## config.mk

```make
export PLATFORM = ihp-sg13g2
export DESIGN_NAME = alu_seq
export DESIGN_NICKNAME = d
export VERILOG_FILES = /design/src/rtl/alu_seq.sv
export SDC_FILE = /design/constraint.sdc
export NUM_CORES = 1
export LEC_CHECK = 0
export BUFFER_PORTS_ARGS = -buffer_cell sg13g2_buf_2
export CORE_MARGIN = 25
export CORE_UTILIZATION = 60
export DETAILED_ROUTE_END_ITERATION = 6
export GPL_TIMING_DRIVEN = 0
export PLACE_DENSITY = 0.9
export SLEW_MARGIN = 20
export SYNTH_ARGS = -nofsm -noshare
export SYNTH_HDL_FRONTEND = slang
export SYNTH_SLANG_ARGS = --single-unit
export TNS_END_PERCENT = 30
```

## constraint.sdc

```tcl
create_clock -name clk -period 4.8 [get_ports clk]
set_input_delay 0.48 -clock clk [delete_from_list [all_inputs] [get_ports clk]]
set_output_delay 0.48 -clock clk [all_outputs]
set_load 0.1 [all_outputs]
```

## src/rtl/alu_seq.sv

```systemverilog
// Registered, handshaked ALU with status flags and an optional iterative shift-add multiplier.
// Define ALU_MUL_EN to build the multi-cycle MUL path. Without it, opcode 6 returns zero in one cycle.
module alu_seq #(
  parameter int unsigned N = 16
) (
  input  logic         clk,
  input  logic         reset,
  input  logic         in_valid,
  output logic         in_ready,
  input  logic [N-1:0] ALU_in_1,
  input  logic [N-1:0] ALU_in_2,
  input  logic [2:0]   ALU_control,
  output logic         out_valid,
  input  logic         out_ready,
  output logic [N-1:0] ALU_out,
  output logic         Zero_flag,
  output logic         Carry_flag,
  output logic         Overflow_flag,
  output logic         Neg_flag
);

  localparam int unsigned CW = $clog2(N);
  localparam int unsigned AW = 2 * N;

  localparam logic [2:0] OP_ADD = 3'd0;
  localparam logic [2:0] OP_SUB = 3'd1;
  localparam logic [2:0] OP_AND = 3'd2;
  localparam logic [2:0] OP_OR  = 3'd3;
  localparam logic [2:0] OP_SLT = 3'd4;
  localparam logic [2:0] OP_SHL = 3'd5;
  localparam logic [2:0] OP_MUL = 3'd6;
  localparam logic [2:0] OP_SHR = 3'd7;

  typedef enum logic [1:0] {
    S_IDLE = 2'd0,
    S_HOLD = 2'd1
`ifdef ALU_MUL_EN
    , S_MUL = 2'd2
`endif
  } state_t;

  state_t state, state_nxt, accept_state;

  logic         accept;
  logic [N:0]   sum, diff;
  logic [CW-1:0] shamt;
  logic [N-1:0] res_c;
  logic         carry_c, ovf_c;

`ifdef ALU_MUL_EN
  logic [N-1:0]  a_q, b_q;
  logic [AW-1:0] acc, acc_nxt;
  logic [CW-1:0] count;
  logic          mul_last;
`endif

  assign accept    = in_valid && in_ready;
  assign Zero_flag = (ALU_out == '0);
  assign Neg_flag  = ALU_out[N-1];

  // State register
  always_ff @(posedge clk) begin
    if (reset) state <= S_IDLE;
    else       state <= state_nxt;
  end

  // Next state; an accepted op goes to HOLD unless it is a multiply
  always_comb begin
    state_nxt    = state;
    accept_state = S_HOLD;
`ifdef ALU_MUL_EN
    if (ALU_control == OP_MUL) accept_state = S_MUL;
`endif
    case (state)
      S_IDLE: if (accept) state_nxt = accept_state;
`ifdef ALU_MUL_EN
      S_MUL:  if (mul_last) state_nxt = S_HOLD;
`endif
      S_HOLD: if (out_ready) state_nxt = in_valid ? accept_state : S_IDLE;
      default: state_nxt = S_IDLE;
    endcase
  end

  // Handshake outputs; HOLD can hand off and accept in the same cycle
  always_comb begin
    in_ready  = 1'b0;
    out_valid = 1'b0;
    case (state)
      S_IDLE: in_ready = 1'b1;
      S_HOLD: begin
        out_valid = 1'b1;
        in_ready  = out_ready;
      end
      default: ;
    endcase
  end

  // Single-cycle datapath
  always_comb begin
    sum     = {1'b0, ALU_in_1} + {1'b0, ALU_in_2};
    diff    = {1'b0, ALU_in_1} - {1'b0, ALU_in_2};
    shamt   = ALU_in_2[CW-1:0];
    res_c   = '0;
    carry_c = 1'b0;
    ovf_c   = 1'b0;
    case (ALU_control)
      OP_ADD: begin
        res_c   = sum[N-1:0];
        carry_c = sum[N];
        ovf_c   = (ALU_in_1[N-1] == ALU_in_2[N-1]) && (sum[N-1] != ALU_in_1[N-1]);
      end
      OP_SUB: begin
        res_c   = diff[N-1:0];
        carry_c = diff[N];
        ovf_c   = (ALU_in_1[N-1] != ALU_in_2[N-1]) && (diff[N-1] != ALU_in_1[N-1]);
      end
      OP_AND: res_c = ALU_in_1 & ALU_in_2;
      OP_OR:  res_c = ALU_in_1 | ALU_in_2;
      OP_SLT: res_c = {{(N-1){1'b0}}, ($signed(ALU_in_1) < $signed(ALU_in_2))};
      OP_SHL: res_c = ALU_in_1 << shamt;
      OP_SHR: res_c = ALU_in_1 >> shamt;
      default: ;
    endcase
  end

`ifdef ALU_MUL_EN
  // One multiplier bit per cycle, LSB first
  always_comb begin
    mul_last = (count == CW'(N - 1));
    acc_nxt  = acc;
    if (b_q[count]) acc_nxt = acc + (AW'(a_q) << count);
  end

  always_ff @(posedge clk) begin
    if (reset) begin
      a_q   <= '0;
      b_q   <= '0;
      acc   <= '0;
      count <= '0;
    end else if (accept && accept_state == S_MUL) begin
      a_q   <= ALU_in_1;
      b_q   <= ALU_in_2;
      acc   <= '0;
      count <= '0;
    end else if (state == S_MUL) begin
      acc   <= acc_nxt;
      count <= count + CW'(1);
    end
  end
`endif

  // Result and flag registers stay frozen until the next result lands
  always_ff @(posedge clk) begin
    if (reset) begin
      ALU_out       <= '0;
      Carry_flag    <= 1'b0;
      Overflow_flag <= 1'b0;
    end else begin
`ifdef ALU_MUL_EN
      if (state == S_MUL) begin
        if (mul_last) begin
          ALU_out       <= acc_nxt[N-1:0];
          Carry_flag    <= |acc_nxt[AW-1:N];
          Overflow_flag <= 1'b0;
        end
      end else
`endif
      if (accept && accept_state == S_HOLD) begin
        ALU_out       <= res_c;
        Carry_flag    <= carry_c;
        Overflow_flag <= ovf_c;
      end
    end
  end

endmodule
```

## ihp-sg13g2_excerpts/config.mk

```make
# From ihp-sg13g2/config.mk (excerpt)
# The design's config.mk overrides what is set with ?=.
export DONT_USE_CELLS += \
sg13g2_lgcp_1 \
sg13g2_sighold \
sg13g2_slgcp_1 \
sg13g2_dfrbp_2
export CORE_MARGIN ?= 17.5
export PLACE_DENSITY ?= 0.65
export MIN_ROUTING_LAYER    ?= Metal2
export MAX_ROUTING_LAYER    ?= Metal5
```

## ihp-sg13g2_excerpts/tech.lef

```lef
# From ihp-sg13g2/lef/sg13g2_tech.lef (excerpt)
LAYER Metal1
  TYPE ROUTING ;
  DIRECTION HORIZONTAL ;
  PITCH 0.42 ;
  WIDTH 0.16 ;
END Metal1
LAYER Metal2
  TYPE ROUTING ;
  DIRECTION VERTICAL ;
  PITCH 0.48 ;
  WIDTH 0.20 ;
END Metal2
LAYER Metal3
  TYPE ROUTING ;
  DIRECTION HORIZONTAL ;
  PITCH 0.42 ;
  WIDTH 0.20 ;
END Metal3
LAYER Metal4
  TYPE ROUTING ;
  DIRECTION VERTICAL ;
  PITCH 0.48 ;
  WIDTH 0.20 ;
END Metal4
LAYER Metal5
  TYPE ROUTING ;
  DIRECTION HORIZONTAL ;
  PITCH 0.42 ;
  WIDTH 0.20 ;
END Metal5
# From ihp-sg13g2/lef/sg13g2_stdcell.lef (excerpt)
SITE CoreSite
  CLASS CORE ;
  SIZE 0.48 BY 3.78 ;
END CoreSite
```

## ihp-sg13g2_excerpts/setRC.tcl

```tcl
# From ihp-sg13g2/setRC.tcl (excerpt)
# Resistance in kohm and capacitance in pF, per um of wire. Final timing uses extracted values instead.
set_layer_rc -layer Metal2 -resistance 2.53519E-03 -capacitance 1.69121E-04
set_layer_rc -layer Metal3 -resistance 1.54329E-03 -capacitance 1.82832E-04
set_layer_rc -layer Metal4 -resistance 6.31424E-04 -capacitance 1.66454E-04
set_layer_rc -layer Metal5 -resistance 6.84051E-04 -capacitance 8.57431E-05
set_wire_rc -signal -resistance 2.07259E-03 -capacitance 1.73072E-04
set_wire_rc -clock -resistance 2.48603E-03 -capacitance 1.44812E-04
```

## ihp-sg13g2_excerpts/cells.lib

```liberty
/* An excerpt, not the whole library; the values are those that the flow read. It holds, for a
   selection of cell families, the type with the most instances after synthesis of run 1. It also
   covers part of the worst setup path after synthesis of run 1. Delay tables are given for some
   arcs of that path, cut to the rows and columns near its slews and loads. Where several tables fit
   an arc's edges, the slowest sets its delay; tables that set no delay on this path are left out.
   Other cells, attributes and tables are omitted. */
/* ihp-sg13g2/lib/sg13g2_stdcell_typ_1p20V_25C.lib */
library (sg13g2_stdcell_typ_1p20V_25C) {
  delay_model : table_lookup;
  capacitive_load_unit (1,pf);
  leakage_power_unit : "1pW";
  time_unit : "1ns";
  voltage_unit : "1V";
  nom_temperature : 25;
  nom_voltage : 1.2;
  operating_conditions (sg13g2_stdcell_typ_1p20V_25C) {
    process : 1;
    temperature : 25;
    voltage : 1.2;
  }
  lu_table_template (TIMING_DELAY_7x7ds1) {
    variable_1 : input_net_transition;
    variable_2 : total_output_net_capacitance;
  }
  cell (sg13g2_a21oi_1) {
    area : 9.072;
    pin (Y) {
      direction : "output";
      function : "!((A1*A2)+B1)";
      max_capacitance : 0.3;
      timing () {
        related_pin : "B1";
        timing_sense : negative_unate;
        timing_type : combinational;
        when : "(A1 * !A2)";
        cell_fall (TIMING_DELAY_7x7ds1) {
          index_1 ("0.0186, 0.0966");
          index_2 ("0.001, 0.0234");
          values ( \
            "0.0222611, 0.0743531", \
            "0.0440485, 0.120523" \
          );
        }
      }
    }
    pin (A1) {
      direction : "input";
      capacitance : 0.00301392;
    }
    pin (A2) {
      direction : "input";
      capacitance : 0.00304949;
    }
    pin (B1) {
      direction : "input";
      capacitance : 0.00287829;
    }
  }
  cell (sg13g2_buf_1) {
    area : 7.2576;
    pin (X) {
      direction : "output";
      function : "A";
      max_capacitance : 0.3;
      timing () {
        related_pin : "A";
        timing_sense : positive_unate;
        timing_type : combinational;
        cell_fall (TIMING_DELAY_7x7ds1) {
          index_1 ("0.0186, 0.0966");
          index_2 ("0.001, 0.0234, 0.039, 0.0648");
          values ( \
            "0.0526983, 0.107891, 0.142774, 0.200168", \
            "0.0854813, 0.142136, 0.177085, 0.234525" \
          );
        }
      }
    }
    pin (A) {
      direction : "input";
      capacitance : 0.00226339;
    }
  }
  cell (sg13g2_dfrbpq_1) {
    area : 48.9888;
    pin (Q) {
      direction : "output";
      function : "IQ";
      max_capacitance : 0.3;
      timing () {
        related_pin : "CLK";
        timing_sense : non_unate;
        timing_type : rising_edge;
        cell_rise (TIMING_DELAY_7x7ds1) {
          index_1 ("0.0186, 0.0966");
          index_2 ("0.0648, 0.108");
          values ( \
            "0.336742, 0.456284", \
            "0.374646, 0.494267" \
          );
        }
      }
    }
    pin (CLK) {
      direction : "input";
      capacitance : 0.00276968;
    }
    pin (D) {
      direction : "input";
      capacitance : 0.00141962;
    }
    pin (RESET_B) {
      direction : "input";
      capacitance : 0.00508666;
    }
    ff (IQ,IQN) {
      clear : "RESET_B'";
      clocked_on : "CLK";
      next_state : "D";
    }
  }
  cell (sg13g2_nand2_1) {
    area : 7.2576;
    cell_leakage_power : 81.2456;
    pin (Y) {
      direction : "output";
      function : "!(A*B)";
      max_capacitance : 0.3;
    }
    pin (A) {
      direction : "input";
      capacitance : 0.00288593;
    }
    pin (B) {
      direction : "input";
      capacitance : 0.00297812;
    }
  }
  cell (sg13g2_nand2b_1) {
    area : 9.072;
    pin (Y) {
      direction : "output";
      function : "!(!A_N*B)";
      max_capacitance : 0.3;
      timing () {
        related_pin : "B";
        timing_sense : negative_unate;
        timing_type : combinational;
        cell_fall (TIMING_DELAY_7x7ds1) {
          index_1 ("0.174, 0.3294, 0.6408, 1.263");
          index_2 ("0.108, 0.18");
          values ( \
            "0.551809, 0.846785", \
            "0.622631, 0.918241", \
            "0.754215, 1.0608", \
            "0.97323, 1.31611" \
          );
        }
      }
    }
    pin (A_N) {
      direction : "input";
      capacitance : 0.00224218;
    }
    pin (B) {
      direction : "input";
      capacitance : 0.00302537;
    }
  }
  cell (sg13g2_nor2_1) {
    area : 7.2576;
    cell_leakage_power : 82.9235;
    pin (Y) {
      direction : "output";
      function : "!(A+B)";
      max_capacitance : 0.3;
    }
    pin (A) {
      direction : "input";
      capacitance : 0.00304068;
    }
    pin (B) {
      direction : "input";
      capacitance : 0.00291906;
    }
  }
  cell (sg13g2_nor3_1) {
    area : 9.072;
    pin (Y) {
      direction : "output";
      function : "!(A+B+C)";
      max_capacitance : 0.3;
      timing () {
        related_pin : "B";
        timing_sense : negative_unate;
        timing_type : combinational;
        cell_rise (TIMING_DELAY_7x7ds1) {
          index_1 ("0.0186, 0.0966");
          index_2 ("0.001, 0.0234");
          values ( \
            "0.0713288, 0.270165", \
            "0.0964829, 0.298894" \
          );
        }
      }
    }
    pin (A) {
      direction : "input";
      capacitance : 0.00301098;
    }
    pin (B) {
      direction : "input";
      capacitance : 0.00302226;
    }
    pin (C) {
      direction : "input";
      capacitance : 0.00289876;
    }
  }
  cell (sg13g2_o21ai_1) {
    area : 9.072;
    cell_leakage_power : 126.64;
    pin (Y) {
      direction : "output";
      function : "!((A1+A2)*B1)";
      max_capacitance : 0.3;
      timing () {
        related_pin : "B1";
        timing_sense : negative_unate;
        timing_type : combinational;
        when : "(!A1 * A2)";
        cell_rise (TIMING_DELAY_7x7ds1) {
          index_1 ("0.0186, 0.0966");
          index_2 ("0.001, 0.0234");
          values ( \
            "0.0262113, 0.103863", \
            "0.049992, 0.147256" \
          );
        }
      }
    }
    pin (A1) {
      direction : "input";
      capacitance : 0.00337155;
    }
    pin (A2) {
      direction : "input";
      capacitance : 0.0033406;
    }
    pin (B1) {
      direction : "input";
      capacitance : 0.00320963;
    }
  }
}
```

# [Word-level counts from Yosys, hierarchy flattened]
# Cells that the tools add are included.
[classes] addsub=2 mul=0 div_mod_pow=0 magnitude_cmp=1 n_eq_ne=13 n_shift=2 mux=9 bitwise=2 n_reduce_logical=7
[ops] operator="one-hot mux 16 bit (7 select lines)" n=1
[ops] operator="adder 16 x 16 -> 17 bit" n=1
[ops] operator="subtractor 16 x 16 -> 17 bit" n=1
[ops] operator="bitwise AND 16 bit" n=1
[ops] operator="logical NOT 16 bit" n=1
[ops] operator="less-than comparator 16 bit" n=1
[ops] operator="OR 16 bit" n=1
[ops] operator="left shift 16 x 4 -> 16 bit" n=1
[ops] operator="right shift 16 x 4 -> 16 bit" n=1
[ops] operator="== test 3 bit, second input constant" n=3
[ops] operator="== test 3 x 2 -> 1 bit, second input constant" n=2
[ops] operator="one-hot mux 1 bit (2 select lines)" n=3
[ops] operator="two-way mux 2 bit" n=2
[ops] operator="!= test 2 bit, second input constant" n=2
[ops] operator="one-hot mux 2 bit (2 select lines)" n=1
[ops] operator="== test 3 x 1 -> 1 bit, second input constant" n=1
[ops] operator="logical AND 1 bit" n=3
[ops] operator="logical NOT 3 bit" n=1
[ops] operator="!= test 1 bit" n=3
[ops] operator="== test 2 x 1 -> 1 bit, second input constant" n=1
[ops] operator="logical NOT 2 bit" n=1
[ops] operator="two-way mux 1 bit" n=2
[ops] operator="AND reduction 2 bit" n=1
[ops] operator="== test 1 bit" n=1
[word_totals] reg_bits=20 latch_bits=0 ramBits=0 mem_bits_ro=0 in_bits=39 elab_cells=40 memories=0

# [Longest topological paths before layout]
# Gate-level depths: netlist of run 1.
[logic_depth] word_depth=5 mapped_depth=12 ltp_nobuf=10

# [Worst setup path after synthesis of run 1]
# No wires, ideal clock.
[synth_timing] path_kind="reg-to-reg" from="reg state[0]" to="reg ALU_out[6]" setup_time_ps=131 arrival_ps=1825 required_ps=4669 slack_ps=2843 stages_incl_launch_ff=10 n_path_buf=2 path_cell_list="dfrbpq_1 nand2b_1 and2_1 buf_1 buf_1 o21ai_1 a221oi_1 o21ai_1 a21oi_1 nor3_1"
[synth_via] elab_chain_cells=3 word_cells_on_any_way=4
[synth_rtl] element="from (decl)" line_no="42" source="state_t state, state_nxt, accept_state;"
[synth_rtl] element="from (signal assigned)" line_no="64" source="else state <= state_nxt;"
[synth_rtl] element="== test 2 x 1 -> 1 bit or logical NOT 2 bit (tied branches)" line_no="88" source="case (state)"
[synth_rtl] element="one-hot mux 1 bit (2 select lines) (*)" line_no="88"
[synth_rtl] element="named net in_ready" line_no="9" source="output logic in_ready,"
[synth_rtl] element="logical AND 1 bit (*)" line_no="57" source="assign accept = in_valid && in_ready;"
[synth_rtl] element="to (signal assigned)" line_no="169" source="ALU_out <= res_c;"
[synth_rtl] element="to (decl)" line_no="15" source="output logic [N-1:0] ALU_out,"
# The timed path passes the listed nets; every way through them passes the cells marked *.
# A chain may end at the register's enable or synchronous reset.

# [Worst setup path after layout of run 1]
[layout_timing] from="in ALU_in_2[0]" to="reg ALU_out[10]"
[layout_via] elab_chain_cells=2 word_cells_on_any_way=5
[layout_rtl] element="from (decl)" line_no="11" source="input logic [N-1:0] ALU_in_2,"
[layout_rtl] element="subtractor 16 x 16 -> 17 bit, or another cell as far along" line_no="101" source="diff = {1'b0, ALU_in_1} - {1'b0, ALU_in_2};"
[layout_rtl] element="one-hot mux 16 bit (7 select lines) (*)" line_no="106" source="case (ALU_control)"
# Mark *: on every way between the ends. The rest lies on a longest branch, timed or not.

# [The excerpt's cells in the synthesized netlist of run 1]
[synth_cell_usage] cell="nor2_1" n=99 area_um2=718.5
[synth_cell_usage] cell="o21ai_1" n=86 area_um2=780.2
[synth_cell_usage] cell="nand2_1" n=55 area_um2=399.2
[synth_cell_usage] cell="nor3_1" n=43 area_um2=390.1
[synth_cell_usage] cell="a21oi_1" n=39 area_um2=353.8
[synth_cell_usage] cell="buf_1" n=34 area_um2=246.8
[synth_cell_usage] cell="dfrbpq_1" n=19 area_um2=930.8
[synth_cell_usage] cell="nand2b_1" n=15 area_um2=136.1
[synth_cell_usage] cell="other types (35)" n=285 area_um2=3688.1
[synth_cell_usage] cell="total" n=675 area_um2=7643.5

# [Worst setup path after synthesis of run 1, arc by arc]
# No wires, ideal clock.
[synth_launch] path_kind="reg-to-reg" launch_clock_arrival_ns=0.0000
[synth_path_arcs] cell="dfrbpq_1" arc="CLK to Q" edge_in_out="rise to rise" input_slew_ns=0.0000 load_pF=0.1031 arc_delay_ns=0.4338 t_out_ns=0.4338
[synth_path_arcs] cell="nand2b_1" arc="B to Y" edge_in_out="rise to fall" input_slew_ns=0.4228 load_pF=0.1110 arc_delay_ns=0.6744 t_out_ns=1.1082
[synth_path_arcs] cell="and2_1" arc="B to X" edge_in_out="fall to fall" input_slew_ns=0.6441 load_pF=0.0022 arc_delay_ns=0.2040 t_out_ns=1.3122
[synth_path_arcs] cell="buf_1" arc="A to X" edge_in_out="fall to fall" input_slew_ns=0.0380 load_pF=0.0116 arc_delay_ns=0.0871 t_out_ns=1.3994
[synth_path_arcs] cell="buf_1" arc="A to X" edge_in_out="fall to fall" input_slew_ns=0.0457 load_pF=0.0286 arc_delay_ns=0.1315 t_out_ns=1.5308
[synth_path_arcs] cell="o21ai_1" arc="B1 to Y" edge_in_out="fall to rise" input_slew_ns=0.0956 load_pF=0.0029 arc_delay_ns=0.0580 t_out_ns=1.5889
[synth_path_arcs] cell="a221oi_1" arc="C1 to Y" edge_in_out="rise to fall" input_slew_ns=0.0750 load_pF=0.0031 arc_delay_ns=0.0496 t_out_ns=1.6385
[synth_path_arcs] cell="o21ai_1" arc="B1 to Y" edge_in_out="fall to rise" input_slew_ns=0.0767 load_pF=0.0030 arc_delay_ns=0.0519 t_out_ns=1.6905
[synth_path_arcs] cell="a21oi_1" arc="B1 to Y" edge_in_out="rise to fall" input_slew_ns=0.0734 load_pF=0.0030 arc_delay_ns=0.0439 t_out_ns=1.7343
[synth_path_arcs] cell="nor3_1" arc="B to Y" edge_in_out="fall to rise" input_slew_ns=0.0684 load_pF=0.0014 arc_delay_ns=0.0911 t_out_ns=1.8254
[synth_path_end] arrival_ns=1.8254 required_ns=4.6686 slack_ns=2.8432

==> impl_metrics.env, run 1 <==
export IMPL_status="finished, final reports clean"
export IMPL_crit_path_end_kind="flop"
export IMPL_vias=5543
export IMPL_netlist_instances=675
export IMPL_fanout_violations=0
export IMPL_numCtsBuffers=5
export IMPL_routabilityCongestion=0.6366
export IMPL_wl_metal3_mm=9.113
export IMPL_port_buffer_count=43
export IMPL_cts_hold_buf=0
export IMPL_leakagePower_nw=277.7
export IMPL_dp_hpwl_mm=18.40
export IMPL_ys_flop_type="dfrbpq_1"
export IMPL_grt_max_degree=9
export IMPL_core_area_um2=12310
export IMPL_wl_metal2_mm=9.447
export IMPL_cts_root_buffer="buf_4"
export IMPL_setup_tns_ps=0
export IMPL_ys_ff_latch=19
export IMPL_fp_dieW_um=162.9
export IMPL_clk_pin_slew_worst_paths_ps=40
export IMPL_maxCapViolations=0
export IMPL_critPathKind="in2reg"
export IMPL_cts_setup_buffers=0
export IMPL_start_util=0.6208
export IMPL_metal4WireLength_mm=2.788
export IMPL_boundaryPins=61
export IMPL_vias_per_cell=7.016
export IMPL_rsz0062_at_grt="no"
export IMPL_crit_required_ps=4860
export IMPL_synth_area_um2=7644
export IMPL_drt_first_iter_violations=694
export IMPL_yosysTopAreaCell="dfrbpq_1"
export IMPL_regArea_um2=930.8
export IMPL_postRouteAntennaNets=0
export IMPL_finalClockSkew_ps=1.278
export IMPL_grt_pass1_vias=5033
export IMPL_antenna_found_initial=0
export IMPL_drc_errors=0
export IMPL_hold_class="reg2reg"
export IMPL_wl_mm=21.50
export IMPL_overflow=0
export IMPL_finalCriticalPeriod_ps=2488
export IMPL_cts_resized=0
export IMPL_cts_max_level=2
export IMPL_multi_input_area_um2=5654
export IMPL_hold_worst_slack_ps=318.1
export IMPL_tightest_slew_ps=392.4
export IMPL_slew_headroom=0.8435
export IMPL_ys_seq_area_frac=0.1218
export IMPL_finalHoldViolations=0
export IMPL_yosys_warnings=1
export IMPL_slew_violations=0
export IMPL_power_density_nw_per_um2=76.94
export IMPL_cp_start_kind="input pin"
export IMPL_synth_cell_type_count=43
export IMPL_avgSynthCellArea_um2=11.32
export IMPL_final_core_util=0.6978
export IMPL_wl_per_cell_um=27.22
export IMPL_arrival_ps=2550
export IMPL_vdd_drop_max_uv=1755
export IMPL_antenna_cells_inserted=0
export IMPL_layout_drive_gt1_share=0.1266
export IMPL_clkSinkCount=19
export IMPL_final_common_cell="nor2_1"
export IMPL_insertion_delay_ps=180
export IMPL_finalNetCount=830
export IMPL_cts_tree="built"
export IMPL_setup_violations=0
export IMPL_fp_dieH_um=162.9
export IMPL_grt_pass1_wl_mm=32.95
export IMPL_fillCellCount=667
export IMPL_mostFrequentLayoutCells="99 x nor2_1, 86 x o21ai_1, 82 x buf_1"
export IMPL_die_area_um2=26530
export IMPL_fmax_ghz=0.4019
export IMPL_finalCritPeriodShare=0.5183
export IMPL_syn_to_final_growth_pct=12.39
export IMPL_tap_cells=0
export IMPL_crit_fanout=8
export IMPL_rows=29
export IMPL_drt_first_pass_iters=5
export IMPL_grt_usage=0.1071
export IMPL_netlist_area_leader_share=0.1218
export IMPL_clockBufferDepth=2
export IMPL_ys_top_cells_by_area="dfrbpq_1 12%, o21ai_1 10%, nor2_1 9.4%"
==> area by class of cell <==
type,count,share of cell area
inverters,41,0.03062
multi-input cells,551,0.6581
clock buffers,5,0.008448
plain buffers,63,0.09187
tie cells,19,0.01605
repair buffers,91,0.08596
flip-flops and latches,19,0.1083
clock inverters,1,0.0006336
==> critical path, stage by stage <==
cell     delay [ps]
buf_2            60
buf_4            90
buf_1           170
buf_1           150
buf_1           200
buf_1           150
buf_1           250
mux4_1          320
o21ai_1         170
o21ai_1         130
nor4_1          280
nor3_1           90
==> stage by stage <==
step / worst slack [ps] / instances / power (mW) / instance area [um2]
2_1_floorplan: 2843 / 693 / 0.4920 / 7775
3_3_place_gp: 2538 / 736 / 0.5597 / 8165
3_5_place_dp: 2198 / 784 / 0.5798 / 8513
4_1_cts: 2396 / 790 / 0.6533 / 8591
5_1_grt: 2230 / 790 / 0.6942 / 8591
6_report: 2312 / 790 / 0.6610 / 8591
==> synthesized netlist by cell type, types with 3 or more instances <==
master     n
or3_1      3
nand2_1   55
nor2b_1   10
or2_1      5
buf_2      4
nand2b_1  15
mux4_1     3
o21ai_1   86
and2_1    14
xnor2_1   18
a221oi_1  33
a21oi_2    5
nor2_1    99
mux2_1    31
a21oi_1   39
buf_8      9
and3_1     5
nor3_1    43
buf_1     34
nand4_1    6
dfrbpq_1  19
a21o_1     6
nand3_1   17
nand2_2    3
xor2_1    14
a22oi_1   14
inv_1     36
buf_4     14
inv_2      3
nor4_1    14
==> sequential cells by signal, summed over array words and instances, names as in the netlist <==
name	cells
ALU_out	16
Carry_flag	1
Overflow_flag	1
state	1
==> kinds of logic after synthesis <==
kind of cell | after synthesis | share of synthesized area
buffers and inverters | 104 | 0.1377
multiplexers | 34 | 0.08854
AO/OA/AOI/OAI | 183 | 0.2504
flip-flops | 19 | 0.1218
AND/OR/NAND/NOR | 302 | 0.3399
XOR/XNOR | 32 | 0.06077
other | 1 | 0.0009495
==> per-layer routing <==
metal / GRT usage / share of wire / up-vias
Metal3: 0.1576 / 0.42 / 478
Metal1: - / - / 2593
Metal4: 0.01270 / 0.13 / 13
Metal5: 0 / 0.0069 / -
Metal2: 0.2727 / 0.44 / 2459
==> power by group <==
part | switching [mW] | internal [mW]
combinational | 0.224 | 0.128
sequential | 0.00588 | 0.229
clock | 0.0350 | 0.0389
total | 0.265 | 0.396
==> final timing paths <==
check	startpoint	to	slack [ps]	cells after the start
worst max-delay path	ALU_in_2[0]	ALU_out[10]	2310	12
worst min-delay path	Overflow_flag	Overflow_flag	320	2
worst max register to register	state[0]	ALU_out[2]	3310	9
worst min register to register	Overflow_flag	Overflow_flag	320	2
No activity file was read; power rests on OpenSTA's default activity.
==> run 2: changes to the inputs <==
- CORE_UTILIZATION: 60 -> 56
- PLACE_DENSITY: 0.9 -> 0.88
- clock period: 4.8 -> 2.1 ns (I/O delays scaled with it)
==> run 2 against run 1 <==
Net effect:
- register-to-register slack got worse by 2800 ps
- largest power group unchanged
- die area rose by 4.9%
- largest cell class unchanged
- cell count did not move
- worst hold slack got worse by 110 ps
- sequential cell count did not move
- highest routed layer unchanged
- utilization fell by 4.4 points
- via count rose by 0.40%
- clock skew rose by 3.3 ps
- routed wire length rose by 0.10%
- non-clock buffer count did not move
==> impl_metrics.env, run 2 (synthesis results as in run 1) <==
export IMPL_status="finished, final reports clean"
export IMPL_slew_headroom=0.8735
export IMPL_grt_pass1_vias=5082
export IMPL_tap_cells=0
export IMPL_vias_per_cell=7.044
export IMPL_largest_register="ALU_out"
export IMPL_grt_max_degree=9
export IMPL_setup_violations=0
export IMPL_vdd_drop_max_uv=3492
export IMPL_grt_pass1_wl_mm=33.44
export IMPL_postRouteAntennaNets=0
export IMPL_leakagePower_nw=326.2
export IMPL_crit_required_ps=2160
export IMPL_layout_drive_gt1_share=0.1304
export IMPL_insertion_delay_ps=190
export IMPL_core_area_um2=13170
export IMPL_final_common_cell="nor2_1"
export IMPL_cts_setup_buffers=0
export IMPL_tightest_slew_ps=317.2
export IMPL_dp_hpwl_mm=18.27
export IMPL_fp_dieH_um=166.8
export IMPL_cp_start_kind="input pin"
export IMPL_drt_first_iter_violations=796
export IMPL_metal4WireLength_mm=2.202
export IMPL_finalCritPeriodShare=0.9604
export IMPL_fanout_violations=0
export IMPL_drc_errors=0
export IMPL_finalNetCount=830
export IMPL_power_density_nw_per_um2=175.7
export IMPL_setup_tns_ps=0
export IMPL_wl_per_cell_um=27.24
export IMPL_slowest_stage="a221oi_1"
export IMPL_cts_max_level=2
export IMPL_finalClockSkew_ps=4.558
export IMPL_post_place_ws_ps=-227.3
export IMPL_cts_root_buffer="buf_4"
export IMPL_maxCapViolations=0
export IMPL_slew_violations=0
export IMPL_mostFrequentLayoutCells="99 x nor2_1, 86 x o21ai_1, 80 x buf_1"
export IMPL_wl_metal2_mm=9.864
export IMPL_fmax_ghz=0.4958
export IMPL_crit_fanout=8
export IMPL_die_area_um2=27830
export IMPL_clockBufferDepth=2
export IMPL_fin_ws_ps=83.21
export IMPL_drt_first_pass_iters=5
export IMPL_crit_chain="buf_2, buf_4, buf_2, buf_1, buf_1, buf_1, buf_2, a21oi_1, nand2_1, o21ai_1, o21ai_1, o21ai_1, a221oi_1, nor3_1"
export IMPL_syn_to_final_growth_pct=12.58
export IMPL_rsz0062_at_grt="yes"
export IMPL_finalCriticalPeriod_ps=2017
export IMPL_antenna_found_initial=0
export IMPL_port_buffer_count=43
export IMPL_crit_path_end_kind="flop"
export IMPL_critPathKind="in2reg"
export IMPL_wl_mm=21.52
export IMPL_routabilityCongestion=0.6460
export IMPL_grt_usage=0.1005
export IMPL_largest_reg_flops=16
export IMPL_final_core_util=0.6533
export IMPL_arrival_ps=2080
export IMPL_boundaryPins=61
export IMPL_hold_class="in2reg"
export IMPL_clkSinkCount=19
export IMPL_clk_pin_slew_worst_paths_ps=40
export IMPL_critical_path_max_stage_delay_ps=220
export IMPL_vias=5565
export IMPL_fp_dieW_um=166.8
export IMPL_wl_metal3_mm=9.340
export IMPL_placed_cells=784
export IMPL_hold_worst_slack_ps=212.3
export IMPL_cts_tree="built"
export IMPL_rows=30
export IMPL_antenna_cells_inserted=0
export IMPL_overflow=0
export IMPL_final_cells=790
export IMPL_finalHoldViolations=0
export IMPL_start_util=0.5803
export IMPL_numCtsBuffers=5
export IMPL_cts_hold_buf=0
-- run 2: cell types whose count changed in the layout (fill, tap and decap cells not counted) --
cell	delta
buf_1	-2
buf_2	+2
nor4_1	-1
nor4_2	+1
-- run 2: routing by layer --
layer	vias to the layer above	GRT usage	part of all wire
Metal1	2598	-	-
Metal2	2547	0.2570	0.46
Metal3	403	0.1533	0.43
Metal4	17	0.003490	0.10
Metal5	-	0	0.0053
-- run 2: power by group --
group	switching [mW]	total [mW]	internal (mW)
logic	0.512	0.806	0.294
clock network	0.0793	0.168	0.0888
registers	0.0146	0.538	0.523
-- run 2: worst paths after layout --
| kind | slack, ps | startpoint | end | cells past startpoint |
|---|---|---|---|---|
| min | 210 | in_valid | state[0] | 3 |
| max reg2reg | 560 | state[0] | ALU_out[4] | 10 |
| max | 80 | ALU_in_2[0] | ALU_out[9] | 14 |
| min reg2reg | 320 | Overflow_flag | Overflow_flag | 2 |
-- run 2: final cells by class --
class	count	area, um2
inverter	41	263.1
clock buffer	5	72.58
timing repair buffer	91	742.1
tie	19	137.9
clock inverter	1	5.443
fill	750	4567
sequential	19	930.8
multi-input combinational	551	5665
buffer	63	789.3
-- run 2: through the flow --
stage          area [um2]  power, mW
2_1_floorplan        7775      1.124
3_3_place_gp         8165      1.280
3_5_place_dp         8513      1.324
4_1_cts              8593      1.492
5_1_grt              8606      1.590
6_report             8606      1.512
-- run 2: what timing repair did --
item / in CTS / in global routing
endpoints found under the setup margin: 1 / 8
pin swaps: 0 / 1
gates resized for setup: 1 / 2
-- run 2: worst max-delay path, delay by kind of cell --
kind / cells / cell delay [ps]
buffers and inverters: 7 / 960
AOI/OAI and AO/OA: 5 / 770
and+or+nand+nor: 2 / 150
